==> src/rtl/mbc1_cart.sv <==
// mbc1_cart: MBC1 bank controller between the Game Boy CPU bus and cartridge ROM/SRAM.
// CPU writes to 0000-7FFF program the control registers; reads are mapped through
// the current ROM/RAM banks and returned on Di one clock later.
// Optional build macro: MBC1_MULTICART_EN (4-bit bank_lo, 6-bit ROM bank).
module mbc1_cart #(
    parameter int ROM_BANKS = 128,
    parameter int RAM_BANKS = 4
) (
    input  logic        clock,
    input  logic        reset_n,
    input  logic [15:0] A,
    input  logic [7:0]  Do,
    output logic [7:0]  Di,
    input  logic        wr_n,
    input  logic        rd_n,
    input  logic        cs_n,
    output logic [20:0] rom_addr,
    input  logic [7:0]  rom_rdata,
    output logic [14:0] ram_addr,
    input  logic [7:0]  ram_rdata,
    output logic [7:0]  ram_wdata,
    output logic        ram_we
);

`ifdef MBC1_MULTICART_EN
    localparam int LO_W = 4;
`else
    localparam int LO_W = 5;
`endif

    localparam logic [6:0] ROM_MASK = 7'(ROM_BANKS - 1);

    logic [LO_W-1:0] bank_lo_r;
    logic [1:0]      bank_hi_r;
    logic            ram_en_r;
    logic            mode_r;
    logic            wr_q_r;
    logic            wr_arm_r;   // set once wr_n has been seen high since reset

    logic            wr_fire_s;
    logic            ram_sel_s;
    logic            ctrl_wr_s;
    logic [6:0]      rom_bank_s;
    logic [1:0]      ram_bank_s;

    // A strobe held low across reset release must not fire, hence the arm flag.
    assign wr_fire_s = wr_arm_r & wr_q_r & ~wr_n;
    assign ram_sel_s = ~cs_n & (A[15:13] == 3'b101);
    assign ctrl_wr_s = wr_fire_s & ~A[15];

    assign ram_wdata = Do;
    assign ram_we    = wr_fire_s & ram_sel_s & ram_en_r;
    assign ram_addr  = {ram_bank_s, A[12:0]};
    assign rom_addr  = {rom_bank_s & ROM_MASK, A[13:0]};

    // Select the ROM bank: fixed low window (optionally high-banked in mode 1) or switchable window.
    always_comb begin
        rom_bank_s = 7'd0;
        if (A[14] == 1'b0) begin
            if (mode_r) begin
                rom_bank_s = 7'({bank_hi_r, {LO_W{1'b0}}});
            end else begin
                rom_bank_s = 7'd0;
            end
        end else begin
            rom_bank_s = 7'({bank_hi_r, bank_lo_r});
        end
    end

    // Select the RAM bank; only a 4-bank cart in mode 1 uses bank_hi.
    always_comb begin
        ram_bank_s = 2'd0;
        if (mode_r && (RAM_BANKS == 4)) begin
            ram_bank_s = bank_hi_r;
        end else begin
            ram_bank_s = 2'd0;
        end
    end

    // Write-strobe edge detector and arming after reset.
    always_ff @(posedge clock or negedge reset_n) begin
        if (!reset_n) begin
            wr_q_r   <= 1'b1;
            wr_arm_r <= 1'b0;
        end else begin
            wr_q_r <= wr_n;
            if (wr_n) begin
                wr_arm_r <= 1'b1;
            end
        end
    end

    // MBC control registers, written by one commit per low write strobe to 0000-7FFF.
    always_ff @(posedge clock or negedge reset_n) begin
        if (!reset_n) begin
            ram_en_r  <= 1'b0;
            bank_lo_r <= {{(LO_W-1){1'b0}}, 1'b1};
            bank_hi_r <= 2'd0;
            mode_r    <= 1'b0;
        end else if (ctrl_wr_s) begin
            case (A[14:13])
                2'b00: ram_en_r <= (Do[3:0] == 4'hA);
                2'b01: begin
                    if (Do[LO_W-1:0] == {LO_W{1'b0}}) begin
                        bank_lo_r <= {{(LO_W-1){1'b0}}, 1'b1};
                    end else begin
                        bank_lo_r <= Do[LO_W-1:0];
                    end
                end
                2'b10: bank_hi_r <= Do[1:0];
                2'b11: mode_r    <= Do[0];
                default: mode_r  <= mode_r;
            endcase
        end
    end

    // Registered read data: ROM, enabled RAM, or open bus (FF).
    always_ff @(posedge clock or negedge reset_n) begin
        if (!reset_n) begin
            Di <= 8'hFF;
        end else if (!rd_n && !A[15]) begin
            Di <= rom_rdata;
        end else if (!rd_n && ram_sel_s) begin
            Di <= ram_en_r ? ram_rdata : 8'hFF;
        end else begin
            Di <= 8'hFF;
        end
    end

endmodule
==> config.mk <==
export PLATFORM = asap7
export DESIGN_NAME = mbc1_cart
export DESIGN_NICKNAME = d
export VERILOG_FILES = /design/src/rtl/mbc1_cart.sv
export SDC_FILE = /design/constraint.sdc
export NUM_CORES = 1
export LEC_CHECK = 0
export BUFFER_PORTS_ARGS = -buffer_cell BUFx2_ASAP7_75t_R
export CORE_MARGIN = 1
export CORE_UTILIZATION = 45
export CORNER = BC
export CTS_CLUSTER_SIZE = 25
export DETAILED_ROUTE_END_ITERATION = 10
export GPL_ROUTABILITY_DRIVEN = 0
export PLACE_DENSITY = 0.86
export RECOVER_POWER = 25
export SYNTH_ARGS = -nofsm -noshare
export SYNTH_HDL_FRONTEND = slang
export SYNTH_SLANG_ARGS = --single-unit
==> constraint.sdc <==
# times in ps, capacitances in fF
create_clock -name clock -period 320 [get_ports clock]
set_input_delay 0 -clock clock [delete_from_list [all_inputs] [get_ports clock]]
set_output_delay 0 -clock clock [all_outputs]
set_load 3 [all_outputs]
==> impl_results.md, run 1 <==
* Final Max Tran Viols at 0
* Layout area overhead at 38.63%
* Dominant synthesized flop cell: DFFASRHQNx1
* Leakage at between 10 and 15 nW
* Slew HR at 74.66%
* GRT Total Usage at 8.007%
* Hold WS at 0.08088 ps
* Status: finished clean
* Routed via count at 1,430
* # rows at 22
* Placed instance area at 19.80 sq um
* Fmax achieved at 5.797 GHz
* WHS Endpoint: ram_wdata[7]
* Die Width at 8.122 microns
* Kind of critical path: register to register
* Overall power at 0.2540 mW
* Clock Latency Late Sink at 34 ps
* Final instance area at 23.39 sq um
* Port-buffer cells at 52
* HPWL after detailed placement at between 200 and 300 microns
* Maximum fanout along the worst path at 13
* Power Dens Cells at about 11,000 nW/um^2
* Wire per inst at 1.638 microns
* Initial Utilization at a little under half
* Synthesized area at 16.87 sq um
* Critical Path RT at 342 ps
* RSZ-0062 raised after global routing: no
* Cell-by-cell listing of the critical path: OR4x1, NOR3x1, OA21x2
* Final Cycle Share at 53.91%
* Cell taking the most area after synthesis: DFFASRHQNx1
* Syn Inst Count at 132
* TNS Setup at 0 ps
* CTS Root Cell: BUFx2
* WP buf/inv at 0
* Detail Route Antenna Nets at 0
* Critical path launch point type: register
* DRT iter0 DRCs at 21
* Final non-filler cell total at 254
* Antenna cells at 0
* Top-area cell type share of the netlist area at 42.70%
* Die area at 65.97 sq um
* Final Hold Fails at 0
* Worst Clk Skew at 2.798 ps
* Worst VDD drop at 3.554 mV
* Maxcap violations at 0
* Total Wirelength at 416 microns
* Share of post-route cells with drive strength above 1 at between 60 and 70%
* Top post-synthesis cells by area: DFFASRHQNx1, BUFx2, OA22x2
* Delay-heaviest family, CP: simple AND/OR/NAND/NOR gates
* First-pass GRT wire length at 664 microns
* Final Setup Violations at 0
* Min-delay worst type: input port to output port
* Die Y at 8.122 microns
* CP endpoint kind: register
* Ys async rst share at 100.0%
* Clock sinks at 19
* Vias in the first global route at around 1,400
* Max H-tree Level at 1
* Worst-Margin Slew at 81.09 ps
* Post-placement cell count at 207
* Grt ovf at 0
* Max Buffers Root-to-Sink at 2
* Hold path startpoint: Do[7]
* Post-layout util at 65.10%
* Reg-to-Reg Start: wr_arm_r$_DFFE_PN0P_
* Clock transition at path regs at 25 ps
* Min Tclk post-route at roughly 170 ps
* Slack of the critical path at 147.5 ps
* Seq cells post-synth at 19
* Commonest non-fill, non-tap cell in the layout: BUFx2
* Largest stage delay, worst path at roughly 58 ps
* Routed vias/inst at 5.630
* Setup WS pre-CTS at 153.4 ps
* Sequential area share after synthesis at 42.70%
* R2R Setup Slk at 147 ps
* CTS buffer count at 3
* R2r endpoint: bank_lo_r[2]$_DFFE_PN0P_
* Largest net degree at the start of global routing at 20
* Most frequent cells in the layout: BUFx2, DFFASRHQNx1, TIEHIx1, INVx1
* CTS tree: built
* Hold Path Depth at 0
* Avg Inst Size Synth at 0.1278 sq um
* Distinct cells, synth at 23
* Post-CTS Setup Inserts at 0
* Core area at 35.93 sq um
* Crit path arrival time at 194 ps
* Num ports at between 90 and 100
* Post-route DRC at 0
* Drt first pass iters at 2
* Slowest CP cell: OR4x1
* YS warnings at 1
* NumNets Final at 256
* R2R depth at 3
==> where the power goes <==
part	switching [mW]	internal, mW	total (mW)
Clock	0.0287	0.0338	0.0625
Combinational	0.0419	0.0462	0.0882
Sequential	0.00850	0.0948	0.103
==> flip-flops by register name, indices dropped and copies added (netlist names) <==
signal and cells:
wr_arm_r 1, mode_r 1, bank_lo_r 5, wr_q_r 1, bank_hi_r 2, ram_en_r 1
Di 8
==> layer usage <==
layer  share of wire, %  global-route usage, %  wire length (microns)
M5                   14                  7.602                     60
M4                   12                  3.059                     48
M7                    0                      0                      0
M3                   46                  15.30                    193
M6                 0.48                 0.3937                      2
M2                   27                  13.72                    111
==> layout make-up <==
cell class	count	area [sq um]
inverter	20	0.8894
clock buffer	4	0.4520
multi-input combinational	53	5.803
tap	44	1.283
tie	19	0.8311
fill	155	12.54
sequential	19	7.203
timing repair buffer	95	6.926
==> Yosys cell counts, types with 2 or more instances <==
cell and count:
DFFASRHQNx1 19, OA22x2 8, BUFx2 37, AND2x2 7, OR2x2 4, NAND2x1 2, OR4x1 8, NOR3x1 2
OAI21x1 2, OA21x2 7, INVx1 19, NOR2x1 6
==> cells by family after synthesis <==
| logic type | Yosys count | synth area share [%] |
|---|---|---|
| compound gates | 19 | 14.52 |
| buf+inv | 59 | 22.64 |
| flops | 19 | 42.70 |
| other cells | 1 | 0.2593 |
| simple gates | 34 | 19.88 |
==> repair_timing <==
action                                  4_1_cts  5_1_grt
endpoints found under the hold margin        34        0
gates resized for setup                       0        0
hold buffers                                 43        0
endpoints found under the setup margin        0        0
==> worst max-delay path by stage <==
| stage | startpoint | to | slack [ps] | cells past startpoint |
|---|---|---|---|---|
| finish | wr_arm_r$_DFFE_PN0P_ | bank_lo_r[2]$_DFFE_PN0P_ | 147 | 3 |
| global route | wr_arm_r$_DFFE_PN0P_ | bank_lo_r[1]$_DFFE_PN0P_ | 141 | 3 |
| CTS | wr_arm_r$_DFFE_PN0P_ | bank_lo_r[2]$_DFFE_PN0P_ | 149 | 3 |
| detailed placement | wr_arm_r$_DFFE_PN0P_ | bank_lo_r[2]$_DFFE_PN0P_ | 153 | 3 |
| global placement | wr_arm_r$_DFFE_PN0P_ | bank_lo_r[4]$_DFFE_PN0P_ | 156 | 3 |
| floorplan | wr_arm_r$_DFFE_PN0P_ | bank_lo_r[1]$_DFFE_PN0P_ | 169 | 4 |
No activity file was read; power rests on OpenSTA's default activity.
==> run 2: changes to the inputs <==
--- a/config.mk
+++ b/config.mk
@@ -7,12 +7,12 @@
 export LEC_CHECK = 0
 export BUFFER_PORTS_ARGS = -buffer_cell BUFx2_ASAP7_75t_R
 export CORE_MARGIN = 1
-export CORE_UTILIZATION = 45
+export CORE_UTILIZATION = 42
 export CORNER = BC
 export CTS_CLUSTER_SIZE = 25
 export DETAILED_ROUTE_END_ITERATION = 10
 export GPL_ROUTABILITY_DRIVEN = 0
-export PLACE_DENSITY = 0.86
+export PLACE_DENSITY = 0.81
 export RECOVER_POWER = 25
 export SYNTH_ARGS = -nofsm -noshare
 export SYNTH_HDL_FRONTEND = slang
==> constraint.sdc (replaced) <==
# times in ps, capacitances in fF
create_clock -name clock -period 170 [get_ports clock]
set_input_delay 0 -clock clock [delete_from_list [all_inputs] [get_ports clock]]
set_output_delay 0 -clock clock [all_outputs]
set_load 3 [all_outputs]
==> run 2 against run 1 <==
Clock power grew 38%. Core utilization is 4.8 points lower. Wire length is 5.5% lower. Count of clock-buffer cells in the layout fell by 1. Cell count increased by 1.6%. Final area grew 0.31%. Power up 76%. Critical path type unchanged.
==> impl_results.md, run 2 (synthesized netlist as in run 1, its figures left out) <==
* Status: finished clean (unchanged)
* M4 Routed Length at 49 microns (was 48 microns)
* Largest stage delay, worst path at 51 ps (was 58 ps)
* First-pass GRT wire length at 621 microns (was 664 microns)
* Max reg flops at 8 (unchanged)
* Resized cells post-CTS at 0 (unchanged)
* R2R Setup Slk at 7 ps (was 147 ps)
* # rows at 23 (was 22)
* CTS tree: built (unchanged)
* Sw Share at 34.17% (was 31.17%)
* HPWL after detailed placement at 266.7 microns (was 289 microns)
* Die area at 69.51 sq um (was 65.97 sq um)
* CTS Root Cell: BUFx2 (unchanged)
* Die Width at 8.337 microns (was 8.122 microns)
* DRT iter0 DRCs at 28 (was 21)
* Critical Path RT at 202 ps (was 342 ps)
* Commonest non-fill, non-tap cell in the layout: BUFx2 (unchanged)
* Routed via count at 1,378 (was 1,430)
* Final Cycle Share at 96.01% (was 53.91%)
* Slew HR at 77.35% (was 74.66%)
* Top reg by flops: Di (unchanged)
* Fmax achieved at 6.127 GHz (was 5.797 GHz)
* Pint at 0.2943 mW (was 0.1748 mW)
* Layout area overhead at 39.07% (was 38.63%)
* Die Y at 8.337 microns (was 8.122 microns)
* Antenna cells at 0 (unchanged)
* Maximum fanout along the worst path at 8 (was 13)
* GRT Total Usage at 7.170% (was 8.007%)
* Clock transition at path regs at 28 ps (was 25 ps)
* Largest regs: Di x8, bank_lo_r x5, bank_hi_r x2 (unchanged)
* TNS Setup at 0 ps (unchanged)
* Vias in the first global route at 1,410 (was 1,422)
* Final Setup Violations at 0 (unchanged)
* Share of post-route cells with drive strength above 1 at 61.79% (was 61.43%)
* Detail Route Antenna Nets at 0 (unchanged)
* NumNets Final at 258 (was 256)
* Hold path startpoint: Do[6] (was Do[7])
* Min-delay worst type: input port to output port (unchanged)
* Clock sinks at 19 (unchanged)
* Min Tclk post-route at 163.2 ps (was 172.5 ps)
* Leakage at 12.05 nW (about the same)
* Worst-Margin Slew at 72.49 ps (was 81.09 ps)
* Drt first pass iters at 2 (unchanged)
* Combinational Power Share at 37.2% (was 34.7%)
* Largest net degree at the start of global routing at 20 (unchanged)
* M3 wire length at 182 microns (was 193 microns)
* Slowest CP cell: DFFASRHQNx1 (was OR4x1)
* Final Max Tran Viols at 0 (unchanged)
* CTS buffer count at 3 (unchanged)
* Placed instance area at 19.95 sq um (was 19.80 sq um)
* Kind of critical path: register to register (unchanged)
* RSZ-0062 raised after global routing: no (unchanged)
* Wire per inst at 1.523 microns (was 1.638 microns)
* Clock Latency Late Sink at 35 ps (was 34 ps)
* Sequential Power Share at 43.4% (was 40.7%)
* Maxcap violations at 0 (unchanged)
* Initial Utilization at 43.37% (was 46.96%)
* Worst VDD drop at 6.141 mV (was 3.554 mV)
* Hold Buf Count CTS at 43 (unchanged)
* Crit path from: ram_en_r$_DFFE_PN0P_ (was wr_arm_r$_DFFE_PN0P_)
* Max Buffers Root-to-Sink at 2 (unchanged)
* Core area at 38.90 sq um (was 35.93 sq um)
* Post-CTS Setup Inserts at 0 (unchanged)
* Reg-to-Reg Start: ram_en_r$_DFFE_PN0P_ (was wr_arm_r$_DFFE_PN0P_)
* Grt ovf at 0 (unchanged)
* R2R depth at 4 (was 3)
* Filler instances at 197 (was 155)
* Max H-tree Level at 1 (unchanged)
* Final instance area at 23.46 sq um (was 23.39 sq um)
* Num ports at 98 (unchanged)
* Port-buffer cells at 52 (unchanged)
* Crit path arrival time at 195 ps (was 194 ps)
* Net Switching at 0.1527 mW (was 0.07916 mW)
* Post-layout util at 60.31% (was 65.10%)
* Worst Clk Skew at 3.666 ps (was 2.798 ps)
* Power Dens Cells at 19,050 nW/um^2 (was 10,860 nW/um^2)
* Clock power frac at 19.3% (was 24.6%)
* End point of the critical path: Di[2]$_DFF_PN1_ (was bank_lo_r[2]$_DFFE_PN0P_)
* Most frequent cells in the layout: BUFx2, DFFASRHQNx1, TIEHIx1, INVx1 (unchanged)
* Final Hold Fails at 0 (unchanged)
* Post-route DRC at 0 (unchanged)
* Critical path launch point type: register (unchanged)
* Total Wirelength at 393 microns (was 416 microns)
* Routed vias/inst at 5.341 (was 5.630)
* WL M2 at 119 microns (was 111 microns)
* Cell-by-cell listing of the critical path: OR2x2, OR5x1, OA22x2, BUFx2 (was OR4x1, NOR3x1, OA21x2)
* Overall power at 0.4470 mW (was 0.2540 mW)
* CP endpoint kind: register (unchanged)
* R2r endpoint: Di[2]$_DFF_PN1_ (was bank_lo_r[2]$_DFFE_PN0P_)
-- run 2: changes by cell type in the layout (fill, tap and decap cells not counted), sizes merged --
| cell | delta |
|---|---|
| INV | +1 |
| BUF | +1 |
-- run 2: worst min path at each step --
stage                                  to  slack (ps)  cells past startpoint
final                        ram_wdata[6]        0.07                      0
after global placement       ram_wdata[6]        0.07                      0
after CTS                    ram_wdata[6]        0.07                      0
after floorplan           Di[0]$_DFF_PN1_         -26                      0
after global routing         ram_wdata[6]        0.09                      0
after detailed placement     ram_wdata[6]        0.07                      0
-- run 2: per-layer routing --
layer  GRT usage (%)  vias to the layer above  share of wire (%)
M1                 -                      531                  -
M2             12.78                      678                 30
M3             14.49                       91                 46
M4             3.811                       69                 12
M5             4.066                        9                9.7
M6            0.3839                        0               0.51
M7                 0                        -                  0
-- run 2: layout make-up --
class / count / area (sq um) / area share [%]
tap: 46 / 1.341 / 5.718
clock inverter: 1 / 0.08748 / 0.3729
inverter: 20 / 0.8894 / 3.791
sequential: 19 / 7.203 / 30.70
timing repair buffer: 97 / 7.086 / 30.21
clock buffer: 3 / 0.2187 / 0.9323
tie: 19 / 0.8311 / 3.543
multi-input combinational: 53 / 5.803 / 24.74
-- run 2: critical path, delay by kind of cell (launching register included) --
| kind | cells | cell delay [ps] |
|---|---|---|
| DFF | 1 | 51 |
| and+or+nand+nor | 2 | 70 |
| buffers and inverters | 1 | 13 |
| AOI/OAI and AO/OA | 1 | 25 |
-- run 2: through the flow --
stage / worst slack (ps) / cells / hold slack, ps
3_3_place_gp: 18.68 / 210 / 0.06834
2_1_floorplan: 19.31 / 150 / -25.79
4_1_cts: 9.701 / 257 / 0.06834
3_5_place_dp: 17.97 / 210 / 0.06834
5_1_grt: 3.472 / 258 / 0.08645
6_report: 6.781 / 258 / 0.06586
-- run 2: power groups by stage --
stage | combinational, mW | sequential (mW) | clock (mW)
2_1_floorplan | 0.125 | 0.197 | 0
3_3_place_gp | 0.143 | 0.198 | 0
3_5_place_dp | 0.144 | 0.199 | 0
4_1_cts | 0.165 | 0.194 | 0.0867
5_1_grt | 0.173 | 0.196 | 0.0912
6_report | 0.166 | 0.194 | 0.0864
==> run 3: changes to the inputs <==
--- a/config.mk
+++ b/config.mk
@@ -14,6 +14,7 @@
 export GPL_ROUTABILITY_DRIVEN = 0
 export PLACE_DENSITY = 0.81
 export RECOVER_POWER = 25
+export SETUP_SLACK_MARGIN = 50.0
 export SYNTH_ARGS = -nofsm -noshare
 export SYNTH_HDL_FRONTEND = slang
 export SYNTH_SLANG_ARGS = --single-unit
==> run 3 against run 2 <==
Count of clock-buffer cells in the layout rose by 1. Via count rose by 3.0%. Fmax rose by 7.3%. Sequential power barely moved. Sequential share of layout area fell by 1.5 points. Register-to-register slack improved by 16 ps. Wire length rose by 2.8%. Flip-flop and latch count did not move. Critical endpoint is now ram_we. Largest power group unchanged. Highest routed layer unchanged.
==> impl_results.md, run 3 (synthesized netlist as in run 1, its figures left out) <==
* Status: finished clean (unchanged)
* Share of post-route cells with drive strength above 1 at 64.06% (was 61.79%)
* Worst VDD drop at 6.990 mV (was 6.141 mV)
* DRT iter0 DRCs at 11 (was 28)
* Final Setup Violations at 0 (unchanged)
* Drt first pass iters at 3 (was 2)
* Layout area overhead at 46.07% (was 39.07%)
* Wire per inst at 1.536 microns (was 1.523 microns)
* Grt ovf at 0 (unchanged)
* Worst Clk Skew at 3.475 ps (was 3.666 ps)
* Vias in the first global route at 1,436 (was 1,410)
* Clock power frac at 23.4% (was 19.3%)
* HPWL after detailed placement at 276.7 microns (was 266.7 microns)
* Fmax achieved at 6.573 GHz (was 6.127 GHz)
* Largest regs: Di x8, bank_lo_r x5, bank_hi_r x2 (unchanged)
* Largest net degree at the start of global routing at 20 (unchanged)
* Antenna cells at 0 (unchanged)
* CTS tree: built (unchanged)
* Die area at 69.51 sq um (unchanged)
* Net Switching at 0.1506 mW (was 0.1527 mW)
* Power Dens Cells at 20,170 nW/um^2 (was 19,050 nW/um^2)
* Port-buffer cells at 52 (unchanged)
* Routed via count at 1,419 (was 1,378)
* Min Tclk post-route at 152.1 ps (was 163.2 ps)
* Max reg flops at 8 (unchanged)
* Min-delay worst type: input port to output port (unchanged)
* Pint at 0.3465 mW (was 0.2943 mW)
* Critical Path RT at 170 ps (was 202 ps)
* Final Hold Fails at 0 (unchanged)
* Slew HR at 77.51% (was 77.35%)
* Clock sinks at 19 (unchanged)
* Final non-filler cell total at 263 (was 258)
* Critical path launch point type: register (unchanged)
* Total Wirelength at 404 microns (was 393 microns)
* Routed vias/inst at 5.395 (was 5.341)
* Slack of the critical path at 17.86 ps (was 6.781 ps)
* Initial Utilization at 43.37% (unchanged)
* Max Buffers Root-to-Sink at 2 (unchanged)
* Sequential Power Share at 38.4% (was 43.4%)
* NumNets Final at 263 (was 258)
* Clock Latency Late Sink at 34 ps (was 35 ps)
* Clock transition at path regs at 25 ps (was 28 ps)
* Post-route DRC at 0 (unchanged)
* CTS Root Cell: BUFx2 (unchanged)
* CP endpoint kind: output port (was register)
* Setup WS pre-CTS at 19.90 ps (was 17.97 ps)
* First-pass GRT wire length at 646 microns (was 621 microns)
* Crit path arrival time at 152 ps (was 195 ps)
* Final Max Tran Viols at 0 (unchanged)
* Max H-tree Level at 1 (unchanged)
* Maxcap violations at 0 (unchanged)
* Detail Route Antenna Nets at 0 (unchanged)
* Core area at 38.90 sq um (unchanged)
* Post-placement cell count at 210 (unchanged)
* Sw Share at 30.30% (was 34.17%)
* Die Width at 8.337 microns (unchanged)
* Kind of critical path: register to output port (was register to register)
* Commonest non-fill, non-tap cell in the layout: BUFx2 (unchanged)
* Hold WS at 0.06983 ps (was 0.06586 ps)
* RSZ-0062 raised after global routing: yes (was no)
* Combinational Power Share at 38.2% (was 37.2%)
* Maximum fanout along the worst path at 2 (was 8)
* Worst-Margin Slew at 71.97 ps (was 72.49 ps)
* # rows at 23 (unchanged)
* CTS buffer count at 3 (unchanged)
* TNS Setup at 0 ps (unchanged)
* Most frequent cells in the layout: BUFx2, DFFASRHQNx1, TIEHIx1, INVx1, BUFx3 (was BUFx2, DFFASRHQNx1, TIEHIx1, INVx1)
* GRT Total Usage at 7.451% (was 7.170%)
* Leakage at 12.98 nW (was 12.05 nW)
* Top reg by flops: Di (unchanged)
* Die Y at 8.337 microns (unchanged)
* Num ports at 98 (unchanged)
* Final Cycle Share at 89.49% (was 96.01%)
[run 3: cell count changes in the layout (fill, tap and decap cells not counted)]
cell,change
OR5x2,+1
NOR3x2,+2
BUFx12,+1
BUFx3,+12
OR5x1,-1
BUFx2,-10
NOR3x1,-2
BUFx6f,+3
INVx4,-1
[run 3: path summary, 6_finish.rpt]
kind / end / start / depth (start not counted) / slack [ps]
worst max register to register: bank_hi_r[0]$_DFFE_PN0P_ / wr_q_r$_DFF_PN1_ / 4 / 22
worst min-delay path: ram_wdata[6] / Do[6] / 0 / 0.07
min in group asynchronous: bank_lo_r[1]$_DFFE_PN0P_ / reset_n / 4 / 6
max in group asynchronous: Di[7]$_DFF_PN1_ / reset_n / 4 / 125
worst max-delay path: ram_we / ram_en_r$_DFFE_PN0P_ / 4 / 18
worst min register to register: bank_lo_r[3]$_DFFE_PN0P_ / bank_lo_r[3]$_DFFE_PN0P_ / 2 / 50
[run 3: cell type report]
class                      count  area, sq um
clock buffer                   4       0.4520
fill                         183        14.26
inverter                      20       0.8894
multi-input combinational     53        6.080
sequential                    19        7.203
tap                           46        1.341
tie                           19       0.8311
timing repair buffer         102        7.844
[run 3: per-stage QoR]
stage | area (sq um) | util, % | power (mW)
2_1_floorplan | 17.79 | - | 0.3222
3_3_place_gp | 20.08 | 51.61 | 0.3419
3_5_place_dp | 20.08 | 51.61 | 0.3431
4_1_cts | 24.33 | 62.56 | 0.4913
5_1_grt | 24.64 | 63.34 | 0.5110
6_report | 24.64 | 63.34 | 0.4971
[run 3: repair_timing]
item                                    CTS  global route
pin swaps                                 8             3
endpoints found under the setup margin   22            26
gates cloned                              1             0
hold buffers                             43             0
resized for setup                         9             7
setup buffers                             5             0
endpoints found under the hold margin    34             0
[run 3: worst max-delay path, cell delays in order, from the launching register on]
cell and delay [ps]:
DFFASRHQNx1 47, OR2x2 20, OR4x1 27, NOR2x1 8, BUFx3 15
[run 3: power by group through the flow]
stage	sequential (mW)	combinational, mW	clock [mW]
floorplan	0.197	0.126	0
global placement	0.198	0.144	0
detailed placement	0.198	0.145	0
CTS	0.191	0.183	0.117
global route	0.192	0.198	0.121
finish	0.191	0.190	0.116
[run 3: layer usage]
| metal | part of all wire [%] | global-route usage [%] | vias up | wire length [microns] |
|---|---|---|---|---|
| M1 | - | - | 539 | - |
| M2 | 29 | 12.17 | 699 | 116 |
| M3 | 46 | 15.14 | 100 | 187 |
| M4 | 13 | 4.537 | 72 | 53 |
| M5 | 11 | 4.701 | 9 | 44 |
| M6 | 0.50 | 0.4798 | 0 | 2 |
| M7 | 0 | 0 | - | 0 |
